## src/rtl/lcd_score_writer.sv

```systemverilog
// Snapshots both Pong scores and streams one 34-byte LCD frame (two DDRAM
// address commands plus two 16-character lines) as spaced write strobes.
module lcd_score_writer #(
  parameter int GAP_CYCLES = 2,
  parameter int SCORE_W    = 7
) (
  input  logic               clock,
  input  logic               resetn,
  input  logic [SCORE_W-1:0] score_l,
  input  logic [SCORE_W-1:0] score_r,
  input  logic               update,
  input  logic               lcd_busy,
  output logic               write_en,
  output logic [7:0]         data_out,
  output logic               is_cmd,
  output logic               frame_busy,
  output logic               frame_done
);

  typedef enum logic [2:0] {
    S_IDLE,
    S_LATCH,
    S_SEND,
    S_GAP,
    S_DONE
  } state_t;

  localparam int GAP_W = (GAP_CYCLES > 1) ? $clog2(GAP_CYCLES) : 1;
  localparam logic [GAP_W-1:0] GAP_LAST = GAP_W'((GAP_CYCLES > 0) ? GAP_CYCLES - 1 : 0);
  localparam logic [5:0] IDX_LAST = 6'd33;

  function automatic logic [6:0] sat99(input logic [SCORE_W-1:0] s);
    if (32'(s) > 32'd99) return 7'd99;
    return 7'(s);
  endfunction

  function automatic logic [3:0] tens(input logic [6:0] v);
    return 4'(v / 7'd10);
  endfunction

  function automatic logic [3:0] ones(input logic [6:0] v);
    return 4'(v % 7'd10);
  endfunction

  // Returns {is_cmd, byte} for frame position idx.
  function automatic logic [8:0] frame_byte(input logic [5:0] idx,
                                            input logic [3:0] l1, input logic [3:0] l0,
                                            input logic [3:0] r1, input logic [3:0] r0);
    case (idx)
      6'd0:                return 9'h180;
      6'd1, 6'd12, 6'd18:  return 9'h050;
      6'd2:                return 9'h031;
      6'd3, 6'd14:         return 9'h03A;
      6'd4:                return {1'b0, 4'h3, l1};
      6'd5:                return {1'b0, 4'h3, l0};
      6'd13:               return 9'h032;
      6'd15:               return {1'b0, 4'h3, r1};
      6'd16:               return {1'b0, 4'h3, r0};
      6'd17:               return 9'h1C0;
      6'd19:               return 9'h04F;
      6'd20:               return 9'h04E;
      6'd21:               return 9'h047;
      default:             return 9'h020;
    endcase
  endfunction

  state_t           r_state, w_state;
  logic [5:0]       r_idx, w_idx;
  logic [GAP_W-1:0] r_gap, w_gap;
  logic             r_last, w_last;
  logic             r_pending, w_pending;
  logic [3:0]       r_l1, r_l0, r_r1, r_r0;
  logic [3:0]       w_l1, w_l0, w_r1, w_r0;
  logic             r_we, w_we;
  logic [7:0]       r_data, w_data;
  logic             r_cmd, w_cmd;
  logic             r_fbusy, w_fbusy;
  logic             r_fdone, w_fdone;

  logic [6:0]       w_sat_l, w_sat_r;
  logic [8:0]       w_byte;

  assign w_sat_l = sat99(score_l);
  assign w_sat_r = sat99(score_r);
  assign w_byte  = frame_byte(r_idx, r_l1, r_l0, r_r1, r_r0);

  always_comb begin
    w_state   = r_state;
    w_idx     = r_idx;
    w_gap     = r_gap;
    w_last    = r_last;
    w_pending = r_pending | update;
    w_l1      = r_l1;
    w_l0      = r_l0;
    w_r1      = r_r1;
    w_r0      = r_r0;
    w_we      = 1'b0;
    w_data    = r_data;
    w_cmd     = r_cmd;
    w_fdone   = 1'b0;

    case (r_state)
      S_IDLE: begin
        // An update arriving in the same cycle is served by this frame.
        if (r_pending || update) begin
          w_state   = S_LATCH;
          w_pending = 1'b0;
        end
      end
      S_LATCH: begin
        w_l1    = tens(w_sat_l);
        w_l0    = ones(w_sat_l);
        w_r1    = tens(w_sat_r);
        w_r0    = ones(w_sat_r);
        w_idx   = 6'd0;
        w_gap   = '0;
        w_last  = 1'b0;
        w_state = S_SEND;
      end
      S_SEND: begin
        if (!lcd_busy) begin
          w_we   = 1'b1;
          w_cmd  = w_byte[8];
          w_data = w_byte[7:0];
          w_last = (r_idx == IDX_LAST);
          if (r_idx != IDX_LAST) w_idx = r_idx + 6'd1;
          w_gap  = '0;
          if (GAP_CYCLES == 0) w_state = (r_idx == IDX_LAST) ? S_DONE : S_SEND;
          else                 w_state = S_GAP;
        end
      end
      S_GAP: begin
        if (r_gap == GAP_LAST) begin
          w_gap   = '0;
          w_state = r_last ? S_DONE : S_SEND;
        end else begin
          w_gap = r_gap + GAP_W'(1);
        end
      end
      S_DONE: begin
        w_fdone = 1'b1;
        w_state = S_IDLE;
      end
      default: w_state = S_IDLE;
    endcase

    w_fbusy = (w_state != S_IDLE);
  end

  always_ff @(posedge clock or negedge resetn) begin
    if (!resetn) begin
      r_state   <= S_IDLE;
      r_idx     <= 6'd0;
      r_gap     <= '0;
      r_last    <= 1'b0;
      r_pending <= 1'b1;
      r_l1      <= 4'd0;
      r_l0      <= 4'd0;
      r_r1      <= 4'd0;
      r_r0      <= 4'd0;
      r_we      <= 1'b0;
      r_data    <= 8'h00;
      r_cmd     <= 1'b0;
      r_fbusy   <= 1'b0;
      r_fdone   <= 1'b0;
    end else begin
      r_state   <= w_state;
      r_idx     <= w_idx;
      r_gap     <= w_gap;
      r_last    <= w_last;
      r_pending <= w_pending;
      r_l1      <= w_l1;
      r_l0      <= w_l0;
      r_r1      <= w_r1;
      r_r0      <= w_r0;
      r_we      <= w_we;
      r_data    <= w_data;
      r_cmd     <= w_cmd;
      r_fbusy   <= w_fbusy;
      r_fdone   <= w_fdone;
    end
  end

  assign write_en   = r_we;
  assign data_out   = r_data;
  assign is_cmd     = r_cmd;
  assign frame_busy = r_fbusy;
  assign frame_done = r_fdone;

endmodule
```

## config.mk

```make
export PLATFORM = asap7
export DESIGN_NAME = lcd_score_writer
export DESIGN_NICKNAME = d
export VERILOG_FILES = /design/src/rtl/lcd_score_writer.sv
export SDC_FILE = /design/constraint.sdc
export NUM_CORES = 1
export LEC_CHECK = 0
export BUFFER_PORTS_ARGS = -buffer_cell BUFx2_ASAP7_75t_R
export CORE_MARGIN = 2
export CORE_UTILIZATION = 60
export CORNER = TC
export DETAILED_ROUTE_END_ITERATION = 10
export GPL_ROUTABILITY_DRIVEN = 0
export GPL_TIMING_DRIVEN = 0
export PLACE_DENSITY_LB_ADDON = 0.3
export SKIP_LAST_GASP = 1
export SYNTH_ARGS = -nofsm -noshare
export SYNTH_HDL_FRONTEND = slang
export SYNTH_SLANG_ARGS = --single-unit
```

## constraint.sdc

```tcl
# times in ps, capacitances in fF
create_clock -name clock -period 560 [get_ports clock]
set_input_delay 28 -clock clock [delete_from_list [all_inputs] [get_ports clock]]
set_output_delay 28 -clock clock [all_outputs]
set_load 2 [all_outputs]
```

* Yosys cells after proc, flatten, opt, wreduce, memory -nomap -nowiden
Index checks and enable logic that the tools add are counted.
** Storage, ports and cells
- Bits in latches :: 0
- Output and inout port bits :: 12
- Flip-flop bits (word level) :: 40
- Memories :: 0
- Memory bits (writable) :: 0
- Bits of input ports :: 18
- Logic and storage cells :: 84
- Bits in read-only memories :: 0
** Operators by class
- Divide/modulo/power cells :: 4
- Mux-type cells :: 25
- Reductions and logical operators :: 12
- Bitwise operators :: 2
- $mul :: 0
- Eq/ne operators :: 23
- Shift-type cells :: 0
- Add/sub/neg operators :: 2
- $lt $le $gt $ge :: 2
** Operators by type and width (count)
- 9-bit case mux with 13 select lines :: 1
- 6-bit by 5-bit == test with 1-bit output, second input constant :: 6
- 7-bit 2-to-1 mux :: 4
- 6-bit by 4-bit == test with 1-bit output, second input constant :: 4
- 7-bit by 4-bit divider with 7-bit output, second input constant :: 2
- 7-bit > comparator, second input constant :: 2
- 7-bit by 4-bit remainder unit with 7-bit output, second input constant :: 2
- 6-bit by 2-bit == test with 1-bit output, second input constant :: 2
- 6-bit by 3-bit == test with 1-bit output, second input constant :: 2
- 3-bit 2-to-1 mux :: 4
- 6-bit 2-to-1 mux :: 2
- 3-bit case mux with 4 select lines :: 1
- 6-bit case mux with 2 select lines :: 1
- 1-bit 2-to-1 mux :: 10
- 6-bit by 1-bit adder with 6-bit output, second input constant :: 1
- 3-bit by 2-bit == test with 1-bit output, second input constant :: 2
- 6-bit by 1-bit == test with 1-bit output, second input constant :: 1
- 6-bit == test, second input constant :: 1
- 6-bit zero test :: 1
- 6-bit inequality test, second input constant :: 1
- 2-bit AND reduction :: 3
- 3-bit nonzero test :: 2
- 2-bit inequality test, second input constant :: 2
- 3-bit by 1-bit == test with 1-bit output, second input constant :: 1
- 12 further kinds :: 12

* Longest topological paths before layout
Gate-level depths: netlist of the first run.
- Word-level depth :: 4
- Depth in mapped cells :: 7
- Gate-level depth less buffers :: 6

* Least setup slack after synthesis of the first run
OpenSTA, ideal clock, no wires.
- Path type :: register to register
- Start :: register r_state[0]
- End :: register r_idx[3]
- Library setup time :: 21.0 ps
- Period minus slack after synthesis :: 275.4 ps
- Cell stages (with the launch flop) :: 7
- Path buffers :: 0
- Data arrival time :: 254.4 ps
- Data required time :: 539.0 ps
- Setup slack :: 284.6 ps
- Cells stage by stage :: DFFASRHQNx1 -> INVx2 -> OR3x1 -> AO21x1 -> OR5x1 -> NAND2x1 -> AND3x1
** On the way
- Word-level cells in the longest chain between the ends :: 3
- Elaborated cells between the ends (all ways) :: 7
- Those cells by class :: 4 x eq/ne; 1 x mux; 2 x reduce/logical
** RTL lines
- start, declared :: line 67 : state_t r_state, w_state;
- start signal, assigned :: line 167 : r_state <= w_state;
- 3-bit by 2-bit == test with 1-bit output / 3-bit by 1-bit == test with 1-bit output (equally long branches) :: line 102 : case (r_state)
- 2-bit inequality test (no line) / 2-bit nonzero test (equally long branches)
- 3-bit AND reduction (no line)
- end signal, assigned :: line 168 : r_idx <= w_idx;
- end, declared :: line 68 : logic [5:0] r_idx, w_idx;
Several ways; a longest one is shown, not always the timed one.
A chain may end at the register's enable or synchronous reset.

* Worst setup path in the final report of the first run
Ends and elaborated chain as after synthesis.

==> results of run 1 <==
-- metrics by stage --
stage / instance area, um^2 / std cells / total power, W / hold WS, ps / utilization [%]
after floorplan: 43.8 / 368 / 0.000351 / 1.33 / -
after global placement: 47.4 / 453 / 0.000386 / 57.9 / 70.3
after detailed placement: 47.4 / 453 / 0.000389 / 59.1 / 70.3
after CTS: 48.2 / 461 / 0.000438 / 1.32 / 71.6
after global routing: 48.2 / 461 / 0.000453 / 4.11 / 71.6
final: 48.2 / 461 / 0.000438 / 0.433 / 71.6
-- layout make-up --
class / count / area share (%)
Tap cell: 60 / 3.63
Multi-Input combinational cell: 225 / 48.7
Tie cell: 39 / 3.54
Timing Repair Buffer: 25 / 3.78
Sequential cell: 39 / 30.7
Buffer: 24 / 4.14
Inverter: 41 / 3.87
Clock buffer: 7 / 1.54
Clock inverter: 1 / 0.151
-- sequential cells by signal, summed over array words and instances, names as in the netlist --
name / flops
frame_done: 1
write_en: 1
frame_busy: 1
r_idx: 6
r_state: 3
r_gap: 1
r_r1: 4
r_pending: 1
r_l0: 4
data_out: 8
r_r0: 4
r_l1: 4
r_last: 1
-- kinds of logic after synthesis --
| logic type | Yosys count | synth area share, % |
|---|---|---|
| compound gates | 97 | 25.7 |
| xor+xnor | 10 | 3.91 |
| fa+ha+maj | 3 | 0.934 |
| buf+inv | 65 | 9.17 |
| flops | 39 | 35.1 |
| other cells | 1 | 0.104 |
| simple gates | 115 | 25.1 |
-- cell usage in the layout, fill, tap and decap left out, types with 6 or more instances in the layout --
cell,Yosys,final
NOR2x1,19,19
AO21x1,32,32
DFFASRHQNx1,39,39
OR3x1,29,29
OA21x2,14,14
AND2x2,9,9
OA211x2,13,13
AND4x1,6,6
AND3x1,10,10
TIEHIx1,1,39
AOI21x1,12,12
NAND2x1,18,18
INVx1,37,37
OR4x1,13,13
BUFx2,17,47
-- report_power, final --
group / internal, W / leakage, nW / total (W) / switching (W)
clock: 0.0000232 / 0.964 / 0.0000505 / 0.0000273
combinational: 0.000108 / 24.8 / 0.000225 / 0.000117
sequential: 0.000133 / 6.81 / 0.000162 / 0.0000294
-- routing by layer --
metal | up-vias | wire length (um) | GRT usage [%]
M7 | - | 0 | 0
M6 | 0 | 0 | 0
M5 | 0 | 22 | 1.61
M4 | 21 | 77 | 1.96
M3 | 191 | 403 | 13.1
M2 | 1769 | 270 | 13.4
M1 | 1260 | - | -
-- final timing paths --
check,to,slack (ps),cells after the start
min,r_state[2],0.4,1
max reg2reg,r_idx[3],264,6
max,r_idx[3],264,6
min reg2reg,data_out[6],56,1
max in group asynchronous,r_pending,493,1
min in group clock,r_l0[3],5,3
-- worst max-delay path: stages (launching register included) --
cell and delay [ps]:
DFFASRHQNx1 89, INVx2 28, OR3x1 34, AO21x1 35
OR5x1 57, NAND2x1 13, AND3x1 25
==> impl_metrics.toml, run 1 <==
[timing]
worst_slack_ps = 264
rsz0062_at_grt = "no"
slew-limit-headroom_pct = 47.0
final.period_utilization_pct = 52.9
period_needed_ps = 296
fin_setup_tns_ps = 0
fin_skew_ps = 5.49
fmax_mhz = 3380
final_hold_viol_count = 0
slew_violations = 0
setup_viol = 0
worst_pin_slew_ps = 169

[critical_path]
crit_start = "r_state[0]"
worst_setup_path_end_kind = "flop"
critPathLaunchType = "flop"
arrival_ps = 338
worstSetupPathType = "flop to flop"
cp_max_fo = 7
r2r_start = "r_state[0]"
cp.required_ps = 602

[route]
vias = 3241
wl_per_cell_um = 1.68
drc = 0
first_pass_iters = 3
routed_wl_um = 773
viasPerCell = 7.03
ant_nets = 0
drtIter0Drc = 151

[synth]
ys_types = 38
seq_area_frac_synth_pct = 35.1
synth_warnings = 1
synth_ff_type = "DFFASRHQNx1"
synth-seq-cells = 39
yosys-top-cells-area = "DFFASRHQNx1, AO21x1, OR3x1"
syn_area_um2 = 42.2
yosysMostFrequentCell = "DFFASRHQNx1"
netlist.area_leader.share_pct = 35.1
synth_top_cell_by_area = "DFFASRHQNx1"
async_flop_share_pct = 100
syn_area_per_cell_um2 = 0.128
synth_commonest_cells = "DFFASRHQNx1, INVx1, AO21x1, OR3x1, NOR2x1"
syn-instance-count = 330

[layout]
diodes = 0
fin_nets = 418
syn2layout_area_growth_pct = 14.4
drive_gt1_share_pct = 29.2
multiInputGateArea_um2 = 23.5
regArea_um2 = 14.8
fillers = 370

[place]
pre_cts_slack_ps = 268
io_buffers = 25
dp_hpwl_um = 599

[grt]
grt_pass1_wl_um = 1320
overflow = 0
grt_max_degree = 40
first_global_vias = 2915
grt_usage_pct = 6.22

[run_status]
status = "completed"

[clocking]
cts_max_path_buffers = 2
htree_levels = 2
postCtsSetupBuffers = 0
hold_buffers = 0
root_buffer = "BUFx2"
cts_buffers = 5
path_clk_slew_ps = 37
post_cts_resized = 0
cts.sinks = 39
cts_tree = "done"
clkLatencyLatePin_ps = 55

[job]
cap_viol_max_count = 0

[floorplanning]
start_util_pct = 62.6
core_um2 = 67.4
die_h_um = 12.4
num_rows = 30
die_w_um = 12.4
pin_count = 30
die-area_um2 = 153

[power]
cellLeakagePower_nw = 32.5
irDropWorstVdd_mv = 2.42
powerDensity_nw_per_um2 = 9080

[worst_hold_path]
holdCritPathClass = "input port to asynchronous set/reset pin"
(Power assumes the default switching activity.)
==> run 2: changes to the inputs <==
--- a/config.mk
+++ b/config.mk
@@ -5,6 +5,7 @@
 export SDC_FILE = /design/constraint.sdc
 export NUM_CORES = 1
 export LEC_CHECK = 0
+export ABC_AREA = 1
 export BUFFER_PORTS_ARGS = -buffer_cell BUFx2_ASAP7_75t_R
 export CORE_MARGIN = 2
 export CORE_UTILIZATION = 60
==> constraint.sdc (replaced) <==
# times in ps, capacitances in fF
create_clock -name clock -period 280 [get_ports clock]
set_input_delay 14 -clock clock [delete_from_list [all_inputs] [get_ports clock]]
set_output_delay 14 -clock clock [all_outputs]
set_load 2 [all_outputs]
==> run 2 against run 1 <==
Compared with the run above:
- the flow now finishes with violations (negative setup slack)
- sequential power grew 90%
- global-route usage grew 0.36 points
- synthesized cell count grew 3.9%
- routed wire length grew 10%
- area after synthesis grew 1.5%
- cell count grew 13%
- via count grew 2.0%
- flip-flop and latch count is the same
- non-clock buffer count grew 33
- die area grew 1.0%
- maximum frequency grew 1.5%
- design area grew 11%
==> impl_metrics.toml, run 2 <==
[job]
cap_viol_max_count = 0

[timing]
slew_violations = 0
final_hold_viol_count = 0
final.period_utilization_pct = 104
whs_ps = 0.511
worst_slack_ps = -11.8
fin_skew_ps = 6.25
fmax_mhz = 3430
rsz0062_at_grt = "yes"
period_needed_ps = 292
setup_viol = 8
worst_pin_slew_ps = 172
slew-limit-headroom_pct = 46.3

[route]
viasPerCell = 6.36
ant_nets = 0
first_pass_iters = 4
wl_per_cell_um = 1.64
drc = 0
routed_wl_um = 851
drtIter0Drc = 69
vias = 3305

[synth]
synth_commonest_cells = "INVx1, DFFASRHQNx1, NAND2x1, NOR2x1, AO21x1"
synth_ff_type = "DFFASRHQNx1"
netlist.area_leader.share_pct = 34.6
seq_area_frac_synth_pct = 34.6
syn-instance-count = 343
async_flop_share_pct = 100
synth_top_cell_by_area = "DFFASRHQNx1"
synth-seq-cells = 39
synth_warnings = 1
syn_area_um2 = 42.8
syn_area_per_cell_um2 = 0.125
yosysMostFrequentCell = "INVx1"
yosys-top-cells-area = "DFFASRHQNx1, NAND2x1, NOR2x1"
ys_types = 35

[run_status]
violations = "negative setup slack"
status = "finished with violations"

[place]
io_buffers = 25
place_area_um2 = 48.3
dp_hpwl_um = 626

[layout]
final_common_cell = "INVx1"
regArea_um2 = 14.8
finalInstanceArea_um2 = 53.4
largest_reg_flops = 8
diodes = 0
final_cell_mix = "INVx1, BUFx2, DFFASRHQNx1, TIEHIx1, BUFx3"
drive_gt1_share_pct = 34.3
syn2layout_area_growth_pct = 24.7
multiInputGateArea_um2 = 24.4
fillers = 356
fin_nets = 477

[floorplanning]
num_rows = 30
die_w_um = 12.4
start_util_pct = 63.1
die_h_um = 12.4
core_um2 = 67.8
pin_count = 30
die-area_um2 = 155

[critical_path]
crit_family = "simple AND/OR/NAND/NOR gates"
critPathLaunchType = "flop"
cp.required_ps = 319
arrival_ps = 331
critPathSlowestCell = "DFFASRHQNx1"
crit_chain = "INVx2 > NOR2x2 > AND2x4 > AND4x1 > NOR2x2 > NAND2x2 > OR3x2 > NOR2x1 > XOR2x2 > NOR2x1"
worst_setup_path_end_kind = "flop"
cp_num_buf_inv = 1
cp_max_fo = 3
slowest_delay_ps = 72
r2r_start = "r_state[2]"
crit_start = "r_state[2]"
worstSetupPathType = "flop to flop"

[clocking]
path_clk_slew_ps = 36
cts.sinks = 39
cts_max_path_buffers = 2
clkLatencyLatePin_ps = 55
cts_buffers = 5
cts_tree = "done"
htree_levels = 2
root_buffer = "BUFx2"

[grt]
grt_usage_pct = 6.58
overflow = 0
grt_pass1_wl_um = 1360
first_global_vias = 3059
grt_max_degree = 40

[power]
finalPower_w = 0.000938
cellLeakagePower_nw = 39.5
powerDensity_nw_per_um2 = 17600
irDropWorstVdd_mv = 5.04

[worst_hold_path]
holdCritPathClass = "input port to asynchronous set/reset pin"
## run 2: power by group
group | internal, W | total, W | switching, W
logic | 0.000264 | 0.000551 | 0.000288
clock network | 0.0000229 | 0.0000799 | 0.0000569
registers | 0.000259 | 0.000307 | 0.0000479
## run 2: final cells by class
cell class	count	share of cell area [%]
Sequential cell	39	27.7
Tap cell	60	3.28
Buffer	11	2.24
Multi-Input combinational cell	224	45.7
Tie cell	39	3.20
Timing Repair Buffer	71	10.6
Clock buffer	5	0.683
Inverter	68	6.17
Clock inverter	3	0.437
## run 2: path summary, 6_finish.rpt
kind                               to  slack, ps  depth (start not counted)
setup / recovery             r_idx[5]        -12                         10
setup reg to reg             r_idx[5]        -12                         10
hold reg to reg               r_r1[2]         56                          1
max in group asynchronous   r_pending        205                          2
min in group clock            r_l1[3]          5                          4
hold / removal             frame_done        0.5                          2
## run 2: metal layers
layer	wire, um	global-route usage, %	up-vias	part of all wire (%)
M5	14	1.56	0	1.6
M7	0	0	-	0
M2	281	13.3	1805	33
M4	98	2.28	17	12
M6	0	0	0	0
M1	-	-	1306	-
M3	458	14.6	177	54
## run 2: through the flow
stage	utilization, %	setup WS [ps]	setup TNS, ps	instances
3_3_place_gp	71.3	-37.8	-108	466
3_5_place_dp	71.3	-40.3	-145	466
2_1_floorplan	-	-21.4	-34.6	381
4_1_cts	76.1	-13.4	-28.1	502
5_1_grt	78.7	-18.7	-91.2	520
6_report	78.7	-11.8	-35.5	520
## run 2: kinds of logic (layout without fill, tap and decap cells)
| group | count (synthesis) | in the layout | share of synthesized area [%] |
|---|---|---|---|
| other | 1 | 39 | 0.102 |
| AO/OA/AOI/OAI | 99 | 99 | 26.3 |
| AND/OR/NAND/NOR | 119 | 119 | 26.6 |
| flip-flops | 39 | 39 | 34.6 |
| buffers and inverters | 79 | 158 | 10.1 |
| XOR/XNOR | 6 | 6 | 2.35 |
## run 2: timing repair
| item | 4_1_cts | 5_1_grt |
|---|---|---|
| pin swaps | 7 | 11 |
| endpoints found under the setup margin | 11 | 10 |
| setup buffers | 16 | 17 |
| endpoints found under the hold margin | 46 | 1 |
| gates resized for setup | 11 | 7 |
| hold buffers | 12 | 1 |
==> run 3: changes to the inputs <==
--- a/config.mk
+++ b/config.mk
@@ -14,7 +14,6 @@
 export GPL_ROUTABILITY_DRIVEN = 0
 export GPL_TIMING_DRIVEN = 0
 export PLACE_DENSITY_LB_ADDON = 0.3
-export SKIP_LAST_GASP = 1
 export SYNTH_ARGS = -nofsm -noshare
 export SYNTH_HDL_FRONTEND = slang
 export SYNTH_SLANG_ARGS = --single-unit
==> run 3 against run 2 <==
Compared with the run above:
- first-iteration DRC count fell by 1.4%
- setup slack improved by 0.062 ps
- clock-buffer cell count did not move
- register-to-register slack barely moved
- design area rose by 0.11%
- flip-flop and latch count did not move
- clock skew fell by 0.25 ps
- maximum frequency barely moved
- sequential power barely moved
- critical endpoint unchanged
- the flow still finishes with violations (negative setup slack)
- cell count did not move
- via count rose by 0.70%
- sequential share of layout area barely moved
- largest cell class unchanged
==> impl_metrics.toml, run 3 (synthesis gave the netlist of run 2 again) <==
[clocking]
cts_buffers = 5
cts_max_path_buffers = 2
root_buffer = "BUFx2"
clkLatencyLatePin_ps = 55
path_clk_slew_ps = 36
cts.sinks = 39
htree_levels = 2
cts_tree = "done"

[power]
p_sw_share_pct = 41.8
irDropWorstVdd_mv = 5.07
power_frac_seq_pct = 32.6
p_comb_share_pct = 58.9
clkPwrFrac_pct = 8.5
p_int_w = 0.000547
power.switching_w = 0.000393
powerDensity_nw_per_um2 = 17600
cellLeakagePower_nw = 39.6

[critical_path]
critPathSlowestCell = "DFFASRHQNx1"
crit_cells = 10
worstSetupPathType = "flop to flop"
arrival_ps = 331
crit_family = "simple AND/OR/NAND/NOR gates"
slowest_delay_ps = 72
rr_worst_depth = 10
cp.required_ps = 320
critPathLaunchType = "flop"
worst_setup_path_end_kind = "flop"
cp_max_fo = 3
crit_chain = "INVx2 > NOR2x2 > AND2x4 > AND4x1 > NOR2x2 > NAND2x2 > OR3x2 > NOR2x1 > XOR2x2 > NOR2x1"
cp_num_buf_inv = 1

[layout]
final_cell_mix = "INVx1, BUFx2, DFFASRHQNx1, TIEHIx1, BUFx3"
finalInstanceArea_um2 = 53.4
drive_gt1_share_pct = 34.3
diodes = 0
fin_util_pct = 78.8
final_cells = 520
syn2layout_area_growth_pct = 24.9
largest_reg_flops = 8
final_common_cell = "INVx1"
fin_nets = 477
fillers = 357

[route]
routed_wl_um = 849
vias = 3328
ant_nets = 0
drc = 0
viasPerCell = 6.40
first_pass_iters = 4
wl_per_cell_um = 1.63
drtIter0Drc = 68

[place]
dp_hpwl_um = 626
io_buffers = 25
dp_cells = 466
place_area_um2 = 48.3

[timing]
worst_slack_ps = -11.7
worst_pin_slew_ps = 166
final.period_utilization_pct = 104
rsz0062_at_grt = "yes"
slew_violations = 0
period_needed_ps = 292
final_hold_viol_count = 0
slew-limit-headroom_pct = 48.3
setup_viol = 7
fmax_mhz = 3430
fin_skew_ps = 6.00

[worst_hold_path]
holdCritPathClass = "input port to asynchronous set/reset pin"

[floorplanning]
die_h_um = 12.4
die-area_um2 = 155
start_util_pct = 63.1
core_um2 = 67.8
num_rows = 30
pin_count = 30
die_w_um = 12.4

[run_status]
violations = "negative setup slack"
status = "finished with violations"

[grt]
grt_max_degree = 40
grt_pass1_wl_um = 1360
grt_usage_pct = 6.58
first_global_vias = 3061
overflow = 0

[job]
cap_viol_max_count = 0
==> run 3: per-layer routing <==
layer	track usage, %	routed length (um)
M7	0	0
M6	0	0
M5	1.56	15
M4	2.28	102
M3	14.6	455
M2	13.3	275
==> run 3: cell type report <==
cell class | count | area (um^2) | area share [%]
sequential | 39 | 14.8 | 27.7
buffer | 11 | 1.24 | 2.32
multi-input combinational | 224 | 24.4 | 45.6
inverter | 68 | 3.31 | 6.20
clock buffer | 5 | 0.365 | 0.682
tap | 60 | 1.75 | 3.28
clock inverter | 3 | 0.233 | 0.437
tie | 39 | 1.71 | 3.19
timing repair buffer | 71 | 5.66 | 10.6
==> run 3: stage by stage <==
stage               total power, W  hold WS, ps  TNS, ps  setup slack (ps)
finish                    0.000940        0.278    -31.9             -11.7
global route              0.000973         4.28    -76.7             -18.2
CTS                       0.000889         2.27    -28.1             -13.4
detailed placement        0.000766         40.0     -145             -40.3
global placement          0.000758         39.3     -108             -37.8
floorplan                 0.000688        -12.7    -34.6             -21.4
==> run 3: worst paths after layout <==
path                            start          to  slack, ps
min reg2reg                   r_r1[2]     r_r1[2]         56
max in group asynchronous      resetn   r_pending        209
min in group clock         score_l[4]     r_l1[3]          5
min                            resetn  r_state[0]        0.3
max reg2reg                r_state[2]    r_idx[5]        -12
max                        r_state[2]    r_idx[5]        -12
==> run 3: what timing repair did <==
action                     CTS  global route
hold buffers                12             1
resized for setup           11            10
hold endpoints to repair    46             1
setup endpoints to repair   11            10
setup buffers               16            17
pin swaps                    7            11
==> run 3: power groups by stage <==
stage	logic [W]	registers [W]	clock network (W)
floorplan	0.000380	0.000308	0
global route	0.000578	0.000311	0.0000841
finish	0.000553	0.000307	0.0000801
global placement	0.000441	0.000317	0
CTS	0.000503	0.000306	0.0000799
detailed placement	0.000448	0.000318	0
